<file path="src/rtl/mem_fifo4x8_if.sv">
// Producer/consumer bus for the 4x8 FIFO.
// The master side drives push/pop requests and write data; the slave side
// (the FIFO itself) returns the show-ahead read data and the status flags.
interface mem_fifo4x8_if;
    logic       wr_en;
    logic [7:0] wr_data;
    logic       rd_en;
    logic [7:0] rd_data;
    logic       full;
    logic       empty;
    logic [2:0] count;
    logic       err;

    modport master (
        output wr_en,
        output wr_data,
        output rd_en,
        input  rd_data,
        input  full,
        input  empty,
        input  count,
        input  err
    );

    modport slave (
        input  wr_en,
        input  wr_data,
        input  rd_en,
        output rd_data,
        output full,
        output empty,
        output count,
        output err
    );
endinterface

</file>
<file path="src/rtl/mem_fifo4x8.sv">
// Four-entry, 8-bit show-ahead FIFO for the memory unit.
// A 2-to-4 write decoder picks the register to load, a 4:1 mux tree
// presents the oldest entry, and a 3-bit occupancy counter produces the
// full/empty flags. Requests that cannot be honoured set a sticky error.
module mem_fifo4x8 (
    input  logic         clk,
    input  logic         rst_n,
    mem_fifo4x8_if.slave bus
);

    logic [7:0] mem [4];
    logic [1:0] wr_ptr;
    logic [1:0] rd_ptr;
    logic [2:0] cnt;
    logic       err_q;

    logic       full_int;
    logic       empty_int;
    logic       push;
    logic       pop;
    logic       overflow;
    logic       underflow;
    logic [3:0] wr_sel;
    logic [7:0] mux_lo;
    logic [7:0] mux_hi;
    logic [7:0] mux_out;

    // Flags come straight from the registered count, so they only move at an edge.
    assign full_int  = (cnt == 3'd4);
    assign empty_int = (cnt == 3'd0);

    // Acceptance uses the pre-edge flags; a full FIFO still accepts a pop
    // and an empty FIFO still accepts a push.
    assign push      = bus.wr_en & ~full_int;
    assign pop       = bus.rd_en & ~empty_int;
    assign overflow  = bus.wr_en & full_int;
    assign underflow = bus.rd_en & empty_int;

    // Write decoder: at most one register enable is raised, only on an accepted push.
    always_comb begin
        wr_sel = 4'b0000;
        if (push) begin
            wr_sel[wr_ptr] = 1'b1;
        end
    end

    // Storage registers; unselected entries hold, popped entries are not cleared.
    always_ff @(posedge clk or negedge rst_n) begin
        if (!rst_n) begin
            for (int i = 0; i < 4; i++) begin
                mem[i] <= 8'h00;
            end
        end else begin
            for (int i = 0; i < 4; i++) begin
                if (wr_sel[i]) begin
                    mem[i] <= bus.wr_data;
                end
            end
        end
    end

    // Write pointer advances modulo 4 on each accepted push.
    always_ff @(posedge clk or negedge rst_n) begin
        if (!rst_n) begin
            wr_ptr <= 2'd0;
        end else if (push) begin
            wr_ptr <= wr_ptr + 2'd1;
        end
    end

    // Read pointer advances modulo 4 on each accepted pop.
    always_ff @(posedge clk or negedge rst_n) begin
        if (!rst_n) begin
            rd_ptr <= 2'd0;
        end else if (pop) begin
            rd_ptr <= rd_ptr + 2'd1;
        end
    end

    // Occupancy: a simultaneous push and pop leaves the count unchanged.
    always_ff @(posedge clk or negedge rst_n) begin
        if (!rst_n) begin
            cnt <= 3'd0;
        end else begin
            case ({push, pop})
                2'b10:   cnt <= cnt + 3'd1;
                2'b01:   cnt <= cnt - 3'd1;
                default: cnt <= cnt;
            endcase
        end
    end

    // Sticky error for any rejected push or pop; only reset clears it.
    always_ff @(posedge clk or negedge rst_n) begin
        if (!rst_n) begin
            err_q <= 1'b0;
        end else if (overflow | underflow) begin
            err_q <= 1'b1;
        end
    end

    // Two-level 4:1 read mux tree selected by the read pointer.
    assign mux_lo  = rd_ptr[0] ? mem[1] : mem[0];
    assign mux_hi  = rd_ptr[0] ? mem[3] : mem[2];
    assign mux_out = rd_ptr[1] ? mux_hi : mux_lo;

    assign bus.rd_data = empty_int ? 8'h00 : mux_out;
    assign bus.full    = full_int;
    assign bus.empty   = empty_int;
    assign bus.count   = cnt;
    assign bus.err     = err_q;

endmodule

</file>
<file path="src/flat_wrapper.sv">
// flat-port wrapper written by rule: the top's interface ports become plain ports
module mem_fifo4x8_flat 
  (clk, rst_n, bus_wr_en, bus_wr_data, bus_rd_en, bus_rd_data, bus_full, bus_empty, bus_count, bus_err);
  mem_fifo4x8_if bus_i ();
  input  logic clk;
  input  logic rst_n;
  input wire logic [$bits(bus_i.wr_en)-1:0] bus_wr_en;
  input wire logic [$bits(bus_i.wr_data)-1:0] bus_wr_data;
  input wire logic [$bits(bus_i.rd_en)-1:0] bus_rd_en;
  output wire logic [$bits(bus_i.rd_data)-1:0] bus_rd_data;
  output wire logic [$bits(bus_i.full)-1:0] bus_full;
  output wire logic [$bits(bus_i.empty)-1:0] bus_empty;
  output wire logic [$bits(bus_i.count)-1:0] bus_count;
  output wire logic [$bits(bus_i.err)-1:0] bus_err;
  assign bus_i.wr_en = bus_wr_en;
  assign bus_i.wr_data = bus_wr_data;
  assign bus_i.rd_en = bus_rd_en;
  assign bus_rd_data = bus_i.rd_data;
  assign bus_full = bus_i.full;
  assign bus_empty = bus_i.empty;
  assign bus_count = bus_i.count;
  assign bus_err = bus_i.err;
  mem_fifo4x8 u_core (.clk(clk), .rst_n(rst_n), .bus(bus_i));
endmodule
</file>
<file path="config.mk">
export PLATFORM = asap7
export DESIGN_NAME = mem_fifo4x8_flat
export DESIGN_NICKNAME = d
export VERILOG_FILES = /design/src/rtl/mem_fifo4x8_if.sv /design/src/rtl/mem_fifo4x8.sv /design/src/flat_wrapper.sv
export SDC_FILE = /design/constraint.sdc
export NUM_CORES = 1
export LEC_CHECK = 0
export BUFFER_PORTS_ARGS = -buffer_cell BUFx4_ASAP7_75t_R
export CAP_MARGIN = 20
export CORE_UTILIZATION = 50
export CORNER = TC
export DETAILED_ROUTE_END_ITERATION = 8
export MAX_ROUTING_LAYER = M5
export PLACE_DENSITY = 0.71
export SKIP_CTS_REPAIR_TIMING = 1
export SYNTH_ARGS = -nofsm -noshare
export SYNTH_HDL_FRONTEND = slang
export SYNTH_SLANG_ARGS = --single-unit
</file>
<file path="constraint.sdc">
# times in ps, capacitances in fF
create_clock -name clk -period 265 [get_ports clk]
set_input_delay 26.5 -clock clk [delete_from_list [all_inputs] [get_ports clk]]
set_output_delay 26.5 -clock clk [all_outputs]
set_load 1 [all_outputs]
</file>
<file path="asap7_excerpts/config.mk">
# Some lines of asap7/config.mk
# A value set with ?= is a default, which the design's own settings replace.
export DONT_USE_CELLS          = *x1p*_ASAP7* *xp*_ASAP7*
export DONT_USE_CELLS          += SDF* ICG*
export PLACE_DENSITY ?= 0.60
export MIN_ROUTING_LAYER       ?= M2
export MIN_CLK_ROUTING_LAYER   ?= M4
export MAX_ROUTING_LAYER       ?= M7
</file>
<file path="asap7_excerpts/tech.lef">
# Some lines of asap7/lef/asap7_tech_1x_201209.lef
LAYER M2
  TYPE ROUTING ;
  DIRECTION HORIZONTAL ;
  WIDTH 0.018 ;
  PITCH 0.045 0.036 ;
END M2
LAYER M3
  TYPE ROUTING ;
  DIRECTION VERTICAL ;
  PITCH 0.036 ;
  WIDTH 0.018 ;
END M3
LAYER M4
  TYPE ROUTING ;
  DIRECTION HORIZONTAL ;
  PITCH 0.048 ;
  WIDTH 0.024 ;
END M4
LAYER M5
  TYPE ROUTING ;
  DIRECTION VERTICAL ;
  PITCH 0.048 ;
  WIDTH 0.024 ;
END M5
LAYER M6
  TYPE ROUTING ;
  DIRECTION HORIZONTAL ;
  PITCH 0.064 ;
  WIDTH 0.032 ;
END M6
LAYER M7
  TYPE ROUTING ;
  DIRECTION VERTICAL ;
  PITCH 0.064 ;
  WIDTH 0.032 ;
  TYPE ROUTING ;
  DIRECTION VERTICAL ;
END M7
# Some lines of asap7/lef/asap7sc7p5t_28_R_1x_220121a.lef
SITE asap7sc7p5t
  CLASS CORE ;
  SIZE 0.054 BY 0.270 ;
END asap7sc7p5t
</file>
<file path="asap7_excerpts/setRC.tcl">
# Some lines of asap7/setRC.tcl
# Resistance in kohm and capacitance in fF, per um of wire. Final timing uses extracted values instead.
set_layer_rc -layer M2 -resistance 4.62311E-02 -capacitance 1.84542E-01
set_layer_rc -layer M3 -resistance 3.63251E-02 -capacitance 1.53955E-01
set_layer_rc -layer M4 -resistance 2.03083E-02 -capacitance 1.89434E-01
set_layer_rc -layer M5 -resistance 1.93005E-02 -capacitance 1.71593E-01
set_layer_rc -layer M6 -resistance 1.18619E-02 -capacitance 1.76146E-01
set_layer_rc -layer M7 -resistance 1.25311E-02 -capacitance 1.47030E-01
set_wire_rc -signal -resistance 3.23151E-02 -capacitance 1.73323E-01
set_wire_rc -clock -resistance 5.13971E-02 -capacitance 1.44549E-01
</file>
<file path="asap7_excerpts/cells.lib">
/* Excerpt of the cell library that the flow read, with its values unchanged. It holds, for a
   selection of cell families, the type with the most instances after synthesis of the first run.
   Some cells of the worst setup path after layout of the first run are included. Some of that
   path's arcs have their delay table, with only the index points near the path's slews and loads.
   Where several tables fit an arc's edges, the slowest sets its delay; tables that set no delay on
   this path are left out. Further tables are examples, with their first few index points only.
   Units and nominal conditions, the same in each file, are given once. Everything else is left out.
   */
/* asap7/lib/NLDM/asap7sc7p5t_INVBUF_RVT_TT_nldm_220122.lib.gz */
library (asap7sc7p5t_INVBUF_RVT_TT_nldm_211120) {
  delay_model : table_lookup;
  capacitive_load_unit (1,ff);
  leakage_power_unit : "1pW";
  time_unit : "1ps";
  voltage_unit : "1V";
  nom_temperature : 25;
  nom_voltage : 0.7;
  operating_conditions (PVT_0P7V_25C) {
    process : 1;
    temperature : 25;
    voltage : 0.7;
  }
  lu_table_template (delay_template_7x7_x1) {
    variable_1 : input_net_transition;
    variable_2 : total_output_net_capacitance;
  }
  cell (BUFx12f_ASAP7_75t_R) {
    area : 0.26244;
    pin (Y) {
      direction : output;
      function : "A";
      max_capacitance : 368.64;
      timing () {
        related_pin : "A";
        timing_sense : positive_unate;
        timing_type : combinational;
        cell_rise (delay_template_7x7_x1) {
          index_1 ("20, 40");
          index_2 ("5.76, 11.52, 23.04");
          values ( \
            "20.194, 22.7676, 27.2723", \
            "25.062, 27.7024, 32.2982" \
          );
        }
      }
    }
    pin (A) {
      direction : input;
      capacitance : 2.34288;
    }
  }
  cell (BUFx6f_ASAP7_75t_R) {
    area : 0.1458;
    pin (Y) {
      direction : output;
      function : "A";
      max_capacitance : 184.32;
      timing () {
        related_pin : "A";
        timing_sense : positive_unate;
        timing_type : combinational;
        cell_rise (delay_template_7x7_x1) {
          index_1 ("20, 40, 80");
          index_2 ("5.76, 11.52");
          values ( \
            "22.1322, 26.3731", \
            "27.1907, 31.4782", \
            "34.1041, 38.4662" \
          );
        }
        cell_fall (delay_template_7x7_x1) {
          index_1 ("10, 20, 40");
          index_2 ("2.88, 5.76");
          values ( \
            "17.6858, 19.9362", \
            "21.2604, 23.4789", \
            "27.2737, 29.6023" \
          );
        }
      }
    }
    pin (A) {
      direction : input;
      capacitance : 1.20287;
    }
  }
  cell (INVx1_ASAP7_75t_R) {
    area : 0.04374;
    leakage_power () {
      value : 51.1588;
    }
    pin (Y) {
      direction : output;
      function : "!A";
      max_capacitance : 46.08;
    }
    pin (A) {
      direction : input;
      capacitance : 0.619928;
    }
  }
}
/* asap7/lib/NLDM/asap7sc7p5t_OA_RVT_TT_nldm_211120.lib.gz */
library (asap7sc7p5t_OA_RVT_TT_nldm_211120) {
  lu_table_template (delay_template_7x7_x1) {
    variable_1 : input_net_transition;
    variable_2 : total_output_net_capacitance;
  }
  cell (OA211x2_ASAP7_75t_R) {
    area : 0.11664;
    pin (Y) {
      direction : output;
      function : "(A1 * B * C) + (A2 * B * C)";
      max_capacitance : 92.16;
      timing () {
        related_pin : "C";
        timing_sense : positive_unate;
        timing_type : combinational;
        when : "(A1 * A2 * B)";
        cell_fall (delay_template_7x7_x1) {
          index_1 ("5, 10, 20");
          index_2 ("1.44, 2.88, 5.76");
          values ( \
            "37.0058, 41.0607, 47.5157", \
            "38.6479, 42.7264, 49.1665", \
            "42.104, 46.1781, 52.5883" \
          );
        }
      }
    }
    pin (A1) {
      direction : input;
      capacitance : 0.488092;
    }
    pin (A2) {
      direction : input;
      capacitance : 0.516908;
    }
    pin (B) {
      direction : input;
      capacitance : 0.393812;
    }
    pin (C) {
      direction : input;
      capacitance : 0.404454;
    }
  }
  cell (OA21x2_ASAP7_75t_R) {
    area : 0.10206;
    leakage_power () {
      value : 177.822;
    }
    pin (Y) {
      direction : output;
      function : "(A1 * B) + (A2 * B)";
      max_capacitance : 92.16;
    }
    pin (A1) {
      direction : input;
      capacitance : 0.554684;
    }
    pin (A2) {
      direction : input;
      capacitance : 0.584891;
    }
    pin (B) {
      direction : input;
      capacitance : 0.572654;
    }
  }
}
/* asap7/lib/NLDM/asap7sc7p5t_SEQ_RVT_TT_nldm_220123.lib */
library (asap7sc7p5t_SEQ_RVT_TT_nldm_220123) {
  lu_table_template (delay_template_7x7) {
    variable_1 : input_net_transition;
    variable_2 : total_output_net_capacitance;
  }
  power_lut_template (passive_power_template_7x1) {
    variable_1 : input_transition_time;
  }
  cell (DFFASRHQNx1_ASAP7_75t_R) {
    area : 0.37908;
    leakage_power () {
      value : 288.555;
    }
    pin (QN) {
      direction : output;
      function : "IQN";
      max_capacitance : 46.08;
      timing () {
        related_pin : "CLK";
        timing_sense : non_unate;
        timing_type : rising_edge;
        cell_rise (delay_template_7x7) {
          index_1 ("20, 40, 80");
          index_2 ("0.72, 1.44, 2.88");
          values ( \
            "56.3661, 61.5683, 70.0939", \
            "61.9452, 67.1315, 75.668", \
            "69.8395, 75.034, 83.5705" \
          );
        }
      }
    }
    pin (CLK) {
      direction : input;
      capacitance : 0.462899;
      internal_power () {
        when : "(!D * !RESETN * !SETN * !QN)";
        rise_power (passive_power_template_7x1) {
          index_1 ("5, 10");
          values ( \
            "0.267014, 0.264108" \
          );
        }
      }
    }
    pin (D) {
      direction : input;
      capacitance : 0.561679;
    }
    pin (RESETN) {
      direction : input;
      capacitance : 0.73979;
    }
    pin (SETN) {
      direction : input;
      capacitance : 1.07945;
    }
    ff (IQN,IQNN) {
      clear : "!SETN";
      clocked_on : "CLK";
      next_state : "!D";
      preset : "!RESETN";
    }
  }
}
/* asap7/lib/NLDM/asap7sc7p5t_SIMPLE_RVT_TT_nldm_211120.lib.gz */
library (asap7sc7p5t_SIMPLE_RVT_TT_nldm_211120) {
  lu_table_template (delay_template_7x7_x1) {
    variable_1 : input_net_transition;
    variable_2 : total_output_net_capacitance;
  }
  cell (NAND2x1_ASAP7_75t_R) {
    area : 0.08748;
    leakage_power () {
      value : 91.2355;
    }
    pin (Y) {
      direction : output;
      function : "(!A) + (!B)";
      max_capacitance : 46.08;
    }
    pin (A) {
      direction : input;
      capacitance : 0.990183;
    }
    pin (B) {
      direction : input;
      capacitance : 0.990331;
    }
  }
  cell (NAND2x2_ASAP7_75t_R) {
    area : 0.1458;
    pin (Y) {
      direction : output;
      function : "(!A) + (!B)";
      max_capacitance : 92.16;
      timing () {
        related_pin : "A";
        timing_sense : negative_unate;
        timing_type : combinational;
        cell_fall (delay_template_7x7_x1) {
          index_1 ("10, 20");
          index_2 ("1.44, 2.88");
          values ( \
            "8.75903, 10.8969", \
            "10.524, 13.0343" \
          );
        }
      }
    }
    pin (A) {
      direction : input;
      capacitance : 1.92205;
    }
    pin (B) {
      direction : input;
      capacitance : 2.03952;
    }
  }
}
</file>
* Use of the excerpt's cells after synthesis of the first run
** Cells by type
- DFFASRHQNx1 :: number 40, area 15.163 µm²
- NAND2x1 :: number 35, area 3.062 µm²
- OA21x2 :: number 27, area 2.756 µm²
- INVx1 :: number 24, area 1.050 µm²
- OA211x2 :: number 19, area 2.216 µm²
- BUFx6f :: number 6, area 0.875 µm²
- NAND2x2 :: number 3, area 0.437 µm²
- BUFx12f :: number 1, area 0.262 µm²
- other types (21) :: number 64, area 6.313 µm²
- all cells :: number 219, area 32.134 µm²

* Slew, load and delay along the final worst setup path of the first run
Extracted parasitics: loads include the wires, and delays are computed at the effective capacitance, not at the whole load.
** Start of the path
- Kind :: reg-to-output
- Clock arrival at the launching flip-flop :: 54.5 ps
** Arc by arc
- DFFASRHQNx1 :: arc CLK->QN, edges rise->rise, wire delay to the input 0.0 ps, input slew 39.3 ps, load capacitance 1.28 fF, cell delay 65.7 ps, arrival at the output 120.3 ps
- BUFx6f :: arc A->Y, edges rise->rise, wire delay to the input 0.1 ps, input slew 24.5 ps, load capacitance 9.39 fF, cell delay 25.2 ps, arrival at the output 145.6 ps
- BUFx12f :: arc A->Y, edges rise->rise, wire delay to the input 1.5 ps, input slew 20.0 ps, load capacitance 12.14 fF, cell delay 22.4 ps, arrival at the output 169.5 ps
- NAND2x2 :: arc A->Y, edges rise->fall, wire delay to the input 1.6 ps, input slew 15.9 ps, load capacitance 0.49 fF, cell delay 8.3 ps, arrival at the output 179.3 ps
- OA211x2 :: arc C->Y, edges fall->fall, wire delay to the input 0.0 ps, input slew 12.0 ps, load capacitance 0.93 fF, cell delay 37.9 ps, arrival at the output 217.2 ps
- OA21x2 :: arc A1->Y, edges fall->fall, wire delay to the input 0.1 ps, input slew 13.6 ps, load capacitance 1.27 fF, cell delay 25.6 ps, arrival at the output 243.0 ps
- BUFx6f :: arc A->Y, edges fall->fall, wire delay to the input 0.1 ps, input slew 10.7 ps, load capacitance 1.13 fF, cell delay 16.5 ps, arrival at the output 259.6 ps
** End of the path
- Arrival time :: 259.7 ps
- Data required time :: 238.5 ps
- Path slack :: -21.2 ps

==> flow_metrics.py, run 1 <==
metrics = {
    "worst_setup_path": {
        "crit_type": "register to output port",
        "start_kind": "register",
        "crit_fanout": 8,
        "crit_arrival_ps": 260,
        "cp-end-kind": "output port",
        "required_ps": 239,
        "reg2reg_slack_ps": 3,
    },
    "timing": {
        "fmax_ghz": 3.49,
        "relSlewSlack": 0.738,
        "rsz0062_at_grt": "true",
        "timing.final.crit_period_ps": 286,
        "slew_viol_final": 0,
        "finalHoldViolations": 0,
        "finalCritPeriodShare": 1.08,
        "setup_ws_ps": -21.2,
        "skew_ps": 5.20,
        "worstMarginPinSlew_ps": 83.9,
        "finalSetupViolations": 9,
    },
    "placed_design": {
        "dp_hpwl_um": 386,
        "io_buffers": 25,
        "preCtsSetupSlack_ps": 33.1,
        "place_area_um2": 37.1,
        "finalWeightedCongestion": 0.540,
        "dp.cells": 335,
    },
    "layout": {
        "syn_to_final_growth_pct": 27.2,
        "fin_cells": 365,
        "drive_gt1_frac": 0.430,
        "finalNetCount": 318,
        "antenna_cells": 0,
        "post-route-util": 0.658,
        "n_fill_cell": 333,
        "design_area_um2": 40.9,
    },
    "power": {
        "p_leak_nw": 29.3,
        "power_density_nw_per_um2": 27600,
        "p_switching_w": 0.000409,
        "power_frac_clock": 0.076,
        "p_total_w": 0.00113,
        "power_frac_comb": 0.594,
        "swShare": 0.363,
        "p_int_w": 0.000718,
        "ir_drop_mv": 5.40,
        "power.share.sequential": 0.330,
    },
    "synth": {
        "syn-cell-area_um2": 32.1,
        "synth_top_area_frac": 0.472,
        "netlist_instances": 219,
        "netlist_top_cells_area": "DFFASRHQNx1, NAND2x1, OA21x2",
        "synth_area_leader_cell": "DFFASRHQNx1",
        "ys_warn_count": 1,
        "ys_ff_latch": 40,
        "synth.yosys.seq_area_share": 0.472,
        "syn_avg_cell_area_um2": 0.147,
        "ys.flop_type": "DFFASRHQNx1",
        "async_flop_share": 1.00,
        "synth_cell_types": 29,
        "synth_common_cells": "DFFASRHQNx1, NAND2x1, OA21x2",
        "yosysMostFrequentCell": "DFFASRHQNx1",
    },
    "route": {
        "first_pass_iters": 4,
        "vias": 2250,
        "wire_per_inst_um": 1.72,
        "ant_nets": 0,
        "drtIter0Drc": 9,
        "drt-total-wl_um": 627,
        "viasPerCell": 6.16,
        "drc": 0,
    },
    "die": {
        "die_area_um2": 100,
        "core_um2": 62.2,
        "start_util": 0.517,
        "rows": 29,
        "die_x_um": 10.0,
        "ios": 26,
        "die_h_um": 10.0,
    },
    "run_status": {
        "violations": "negative setup slack",
        "outcome": "finished with violations",
    },
    "cts": {
        "cts_tree": "done",
        "insertion_delay_ps": 54,
        "path_clk_slew_ps": 39,
        "numCtsBuffers": 5,
        "clock-sinks": 40,
        "h-tree-depth": 2,
        "cts_buffer_depth": 2,
        "root_buffer": "BUFx2",
    },
    "global_route": {
        "grt_pass1_vias": 1891,
        "grt_first_pass_wirelength_um": 929,
        "overflow": 0,
        "grt_max_degree": 41,
        "grt_usage": 0.0964,
    },
    "flow_run": {
        "cap_violations": 0,
    },
    "hold_path": {
        "holdCritPathClass": "input pin to async pin",
    },
}
[layer usage]
metal	wire length, um	global-route usage	vias to the layer above
M1	-	-	856
M2	243	0.174	1241
M3	316	0.144	134
M4	54	0.0237	19
M5	13	0.0204	0
M6	0	-	0
M7	0	-	-
[power by group through the flow]
stage	Clock (W)	Combinational (W)	Sequential, W
after floorplan	0	0.000455	0.000365
after global placement	0	0.000553	0.000375
after detailed placement	0	0.000557	0.000376
after CTS	0.0000875	0.000559	0.000369
after global routing	0.0000921	0.000698	0.000378
final	0.0000858	0.000669	0.000372
[sequential cells by signal (all words and copies together) (netlist names)]
name,count
u_core.bus.count,3
u_core.mem,32
u_core.bus.err,1
u_core.rd_ptr,2
u_core.wr_ptr,2
[final timing paths]
| kind | from | endpoint | cells after the start |
|---|---|---|---|
| max | u_core.rd_ptr[1]$_DFFE_PN0P_ | bus_rd_data[4] | 6 |
| min | rst_n | u_core.bus.count[2]$_DFFE_PN0P_ | 3 |
| max reg2reg | u_core.bus.count[2]$_DFFE_PN0P_ | u_core.mem[19]$_DFFE_PN0P_ | 4 |
| min reg2reg | u_core.mem[12]$_DFFE_PN0P_ | u_core.mem[12]$_DFFE_PN0P_ | 2 |
| max in group asynchronous | rst_n | u_core.mem[19]$_DFFE_PN0P_ | 4 |
| min in group clk | bus_rd_en | u_core.bus.err$_DFFE_PN0P_ | 2 |
[metrics by stage]
stage	setup TNS [ps]	hold WS, ps
after floorplan	0	5.34
final	-154	5.37
after global placement	0	49.0
after CTS	-204	-17.5
after detailed placement	0	49.2
after global routing	-222	4.67
[worst max-delay path: stages (launching register included)]
cell and delay [ps]:
DFFASRHQNx1 66, BUFx6f 25, BUFx12f 22, NAND2x2 8
OA211x2 38, OA21x2 26, BUFx6f 17
[area by class of cell]
cell class | count | area, um2 | area share
repair buffers | 53 | 5.86 | 0.143
multi-input cells | 140 | 14.6 | 0.358
flip-flops and latches | 40 | 15.2 | 0.371
inverters | 26 | 1.20 | 0.0292
clock buffers | 5 | 0.365 | 0.00892
tie cells | 40 | 1.75 | 0.0428
clock inverters | 3 | 0.219 | 0.00535
well taps | 58 | 1.69 | 0.0414
[layout by cell type (no fill, tap or decap), types with 3 or more instances in the layout]
cell type	instances
INVx1	23
BUFx6f	10
OA211x2	19
AO21x1	16
NAND2x1	30
NOR2x1	10
INVx3	4
BUFx3	12
TIEHIx1	40
OA21x2	27
XNOR2x2	3
BUFx2	16
NAND2x2	9
OR3x1	3
DFFASRHQNx1	40
AND3x1	10
BUFx4	15
BUFx12f	3
[cell families after synthesis]
kind of cell           share of synthesized area
AO/OA/AOI/OAI                              0.221
XOR/XNOR                                  0.0254
buffers and inverters                     0.0867
flip-flops                                 0.472
other                                    0.00136
AND/OR/NAND/NOR                            0.194
Power figures use the tool's default switching activity.
==> run 2, diff against run 1 <==
Settings changed: CORE_UTILIZATION 50 to 59, PLACE_DENSITY 0.71 to 0.81.
==> run 2 against run 1 <==
Compared with the run above: critical path depth fell by 1; die area fell by 12%; first-iteration DRC count rose to 9.1 times the previous value; worst setup slack improved by 3.0 ps; maximum frequency rose by 1.1%; cell area fell by 5.0%; critical path type unchanged; the flow still finishes with violations (negative setup slack); register-to-register slack improved by 9.7 ps.
==> flow_metrics.py, run 2 (synthesized netlist as in run 1, its figures left out) <==
metrics = {
    "global_route": {
        "grt_usage": 0.107,
        "grt_pass1_vias": 1892,
        "grt_first_pass_wirelength_um": 904,
        "grt_max_degree": 41,
        "overflow": 0,
    },
    "route": {
        "viasPerCell": 6.30,
        "ant_nets": 0,
        "wire_per_inst_um": 1.68,
        "drt-total-wl_um": 590,
        "first_pass_iters": 4,
        "vias": 2211,
        "drc": 0,
        "drtIter0Drc": 82,
    },
    "cts": {
        "path_clk_slew_ps": 35,
        "numCtsBuffers": 5,
        "clock-sinks": 40,
        "cts_buffer_depth": 2,
        "insertion_delay_ps": 53,
        "cts_tree": "done",
        "root_buffer": "BUFx2",
        "h-tree-depth": 2,
    },
    "layout": {
        "n_fill_cell": 284,
        "drive_gt1_frac": 0.391,
        "finalNetCount": 309,
        "largest_register_ff_count": 32,
        "design_area_um2": 38.8,
        "fin_cells": 351,
        "syn_to_final_growth_pct": 20.9,
        "antenna_cells": 0,
        "regMostFlops": "u_core.mem",
        "layout_common_cells": "DFFASRHQNx1, TIEHIx1, NAND2x1",
    },
    "timing": {
        "hold_ws_ps": 7.91,
        "timing.final.crit_period_ps": 283,
        "worstMarginPinSlew_ps": 139,
        "slew_viol_final": 0,
        "fmax_ghz": 3.53,
        "finalHoldViolations": 0,
        "skew_ps": 4.41,
        "finalSetupViolations": 8,
        "relSlewSlack": 0.565,
        "setup_ws_ps": -18.2,
        "finalCritPeriodShare": 1.07,
        "rsz0062_at_grt": "true",
    },
    "flow_run": {
        "cap_violations": 0,
    },
    "worst_setup_path": {
        "cp-end-kind": "output port",
        "crit_family": "flip-flops",
        "cp_slowest_cell": "DFFASRHQNx1",
        "slowest_delay_ps": 64,
        "critical_path_depth": 5,
        "crit_arrival_ps": 257,
        "required_ps": 239,
        "r2r_cells": 5,
        "cp.buffers_inverters": 2,
        "start_kind": "register",
        "path_cells": "BUFx10, NAND2x1, OA211x2, OA21x2, BUFx4",
        "startpoint": "u_core.rd_ptr[1]$_DFFE_PN0P_",
        "crit_fanout": 33,
        "crit_type": "register to output port",
        "reg2reg_from": "u_core.bus.count[0]$_DFFE_PN0P_",
    },
    "placed_design": {
        "place_area_um2": 36.7,
        "io_buffers": 25,
        "finalWeightedCongestion": 0.555,
        "preCtsSetupSlack_ps": 19.9,
        "dp.cells": 327,
        "dp_hpwl_um": 392,
    },
    "die": {
        "ios": 26,
        "rows": 27,
        "start_util": 0.600,
        "core_um2": 53.5,
        "die_area_um2": 88.0,
        "die_h_um": 9.38,
        "die_x_um": 9.38,
    },
    "hold_path": {
        "holdCritPathClass": "input pin to async pin",
    },
    "run_status": {
        "violations": "negative setup slack",
        "outcome": "finished with violations",
    },
    "power": {
        "power_density_nw_per_um2": 26800,
        "p_leak_nw": 26.3,
        "ir_drop_mv": 5.36,
    },
}
run 2: final cells by class:
| cell class | instances | area, um2 | share of cell area |
|---|---|---|---|
| flip-flops and latches | 40 | 15.2 | 0.390 |
| multi-input cells | 140 | 14.3 | 0.368 |
| repair buffers | 44 | 4.24 | 0.109 |
| tie cells | 40 | 1.75 | 0.0450 |
| well taps | 54 | 1.57 | 0.0405 |
| inverters | 26 | 1.18 | 0.0304 |
| clock buffers | 7 | 0.642 | 0.0165 |
run 2: worst paths after layout:
check / to / slack (ps)
min in group clk: u_core.bus.err$_DFFE_PN0P_ / 12
max reg2reg: u_core.mem[27]$_DFFE_PN0P_ / 13
min: u_core.mem[6]$_DFFE_PN0P_ / 8
max in group asynchronous: u_core.mem[30]$_DFFE_PN0P_ / 192
max: bus_rd_data[3] / -18
min reg2reg: u_core.mem[8]$_DFFE_PN0P_ / 68
run 2: through the flow:
step	total power (W)	util	setup TNS, ps
2_1_floorplan	0.000819	-	0
3_3_place_gp	0.000916	0.685	0
3_5_place_dp	0.000922	0.685	0
4_1_cts	0.00101	0.697	-269
5_1_grt	0.00108	0.725	-195
6_report	0.00104	0.725	-128
run 2: tightest hold or removal path: stages:
cell and delay, ps:
BUFx2 13, BUFx2 15, BUFx4 42
run 2: power breakdown:
group / switching (W) / leakage, nW / total, W / internal, W
Combinational: 0.000253 / 18.3 / 0.000582 / 0.000329
Sequential: 0.0000650 / 7.23 / 0.000364 / 0.000298
Clock: 0.0000552 / 0.716 / 0.0000939 / 0.0000387
Total: 0.000373 / 26.3 / 0.00104 / 0.000666
run 2: routing by layer:
layer,wire (um),track usage,vias to the layer above
M1,-,-,837
M2,212,0.190,1198
M3,292,0.156,149
M4,61,0.0263,27
M5,23,0.0319,0
M6,0,-,0
M7,0,-,-
==> run 3, diff against run 2 <==
Settings changed: CORE_UTILIZATION 59 to 63, GPL_ROUTABILITY_DRIVEN set to 0, PLACE_DENSITY 0.81 to 0.86.
Clock period 265 ps to 355 ps, I/O delays scaled along.
==> run 3 against run 2 <==
Compared with the run above: the run now ends clean; worst setup slack gained 42 ps; die area shrank 5.0%; cell area shrank 3.9%; routed wire length shrank 6.1%; clock power shrank 19%.
==> flow_metrics.py, run 3 (synthesized netlist as in run 1, its figures left out) <==
metrics = {
    "run_status": {
        "outcome": "finished clean",
    },
    "global_route": {
        "overflow": 0,
        "grt_first_pass_wirelength_um": 918,
        "grt_max_degree": 41,
        "grt_usage": 0.110,
        "grt_pass1_vias": 1968,
    },
    "flow_run": {
        "cap_violations": 0,
    },
    "layout": {
        "antenna_cells": 0,
        "layout_common_cells": "DFFASRHQNx1, TIEHIx1, NAND2x1",
        "syn_to_final_growth_pct": 16.2,
        "drive_gt1_frac": 0.356,
        "regMostFlops": "u_core.mem",
        "fin_cells": 333,
        "n_fill_cell": 265,
        "largest_register_ff_count": 32,
        "design_area_um2": 37.3,
        "finalNetCount": 292,
    },
    "die": {
        "core_um2": 49.7,
        "die_area_um2": 83.6,
        "die_h_um": 9.14,
        "ios": 26,
        "rows": 26,
        "start_util": 0.647,
        "die_x_um": 9.14,
    },
    "timing": {
        "worstMarginPinSlew_ps": 153,
        "fmax_ghz": 3.02,
        "setup_tns_ps": 0,
        "timing.final.crit_period_ps": 331,
        "finalSetupViolations": 0,
        "rsz0062_at_grt": "false",
        "relSlewSlack": 0.522,
        "finalCritPeriodShare": 0.933,
        "skew_ps": 4.42,
        "finalHoldViolations": 0,
        "slew_viol_final": 0,
    },
    "route": {
        "drc": 0,
        "m3_wirelength_um": 276,
        "ant_nets": 0,
        "drt-total-wl_um": 554,
        "wire_per_inst_um": 1.66,
        "vias": 2150,
        "drtIter0Drc": 39,
        "m4WireLength_um": 70,
        "m2_length_um": 190,
        "viasPerCell": 6.46,
        "first_pass_iters": 2,
    },
    "power": {
        "power_density_nw_per_um2": 20300,
        "ir_drop_mv": 4.10,
        "p_leak_nw": 24.4,
    },
    "cts": {
        "cts_tree": "done",
        "root_buffer": "BUFx2",
        "path_clk_slew_ps": 36,
        "numCtsBuffers": 5,
        "insertion_delay_ps": 53,
        "h-tree-depth": 2,
        "clock-sinks": 40,
        "cts_buffer_depth": 2,
    },
    "worst_setup_path": {
        "crit_fanout": 10,
        "required_ps": 320,
        "reg2reg_slack_ps": 90,
        "crit_type": "register to output port",
        "start_kind": "register",
        "cp-end-kind": "output port",
        "crit_arrival_ps": 296,
    },
    "placed_design": {
        "io_buffers": 25,
        "place_area_um2": 36.5,
        "dp_hpwl_um": 396,
        "dp.cells": 324,
    },
    "hold_path": {
        "holdCritPathClass": "input pin to async pin",
    },
}
-- run 3: metrics by stage --
| step | hold slack, ps | total power (W) | utilization | worst slack, ps |
|---|---|---|---|---|
| 2_1_floorplan | 14.3 | 0.000612 | - | 129 |
| 3_3_place_gp | 57.3 | 0.000680 | 0.735 | 87.2 |
| 3_5_place_dp | 57.9 | 0.000685 | 0.735 | 86.9 |
| 4_1_cts | -7.46 | 0.000758 | 0.750 | 23.3 |
| 5_1_grt | 3.27 | 0.000784 | 0.752 | 11.9 |
| 6_report | 5.20 | 0.000757 | 0.752 | 23.8 |
-- run 3: worst max-delay path: stages, from the launching register on --
cell and delay, ps:
DFFASRHQNx1 91, INVx1 46, OA211x2 54, OA21x2 25, BUFx4 25
-- run 3: worst paths after layout --
check,end,cells past startpoint,startpoint
max,bus_rd_data[4],4,u_core.rd_ptr[0]$_DFFE_PN0P_
min,u_core.mem[22]$_DFFE_PN0P_,2,rst_n
max reg2reg,u_core.mem[30]$_DFFE_PN0P_,2,u_core.bus.count[2]$_DFFE_PN0P_
min reg2reg,u_core.mem[13]$_DFFE_PN0P_,2,u_core.mem[13]$_DFFE_PN0P_
max in group asynchronous,u_core.mem[17]$_DFFE_PN0P_,2,rst_n
min in group clk,u_core.mem[3]$_DFFE_PN0P_,2,bus_wr_data[3]
-- run 3: area by class of cell --
type | instances | area [um2] | area share
flip-flops and latches | 40 | 15.2 | 0.406
multi-input cells | 139 | 14.1 | 0.379
repair buffers | 28 | 2.80 | 0.0750
well taps | 52 | 1.52 | 0.0406
tie cells | 40 | 1.75 | 0.0469
clock buffers | 7 | 0.714 | 0.0191
inverters | 26 | 1.18 | 0.0316
clock inverters | 1 | 0.0729 | 0.00195
-- run 3: power by group --
group	leakage [nW]	total, W	switching (W)	internal, W
clock network	0.895	0.0000762	0.0000419	0.0000343
logic	16.3	0.000400	0.000171	0.000229
registers	7.23	0.000281	0.0000586	0.000223
-- run 3: metal layers --
layer  GRT usage  part of all wire
M2         0.197              0.34
M3         0.167              0.50
M4        0.0244              0.13
M5        0.0245             0.031
M6             -                 0
M7             -                 0
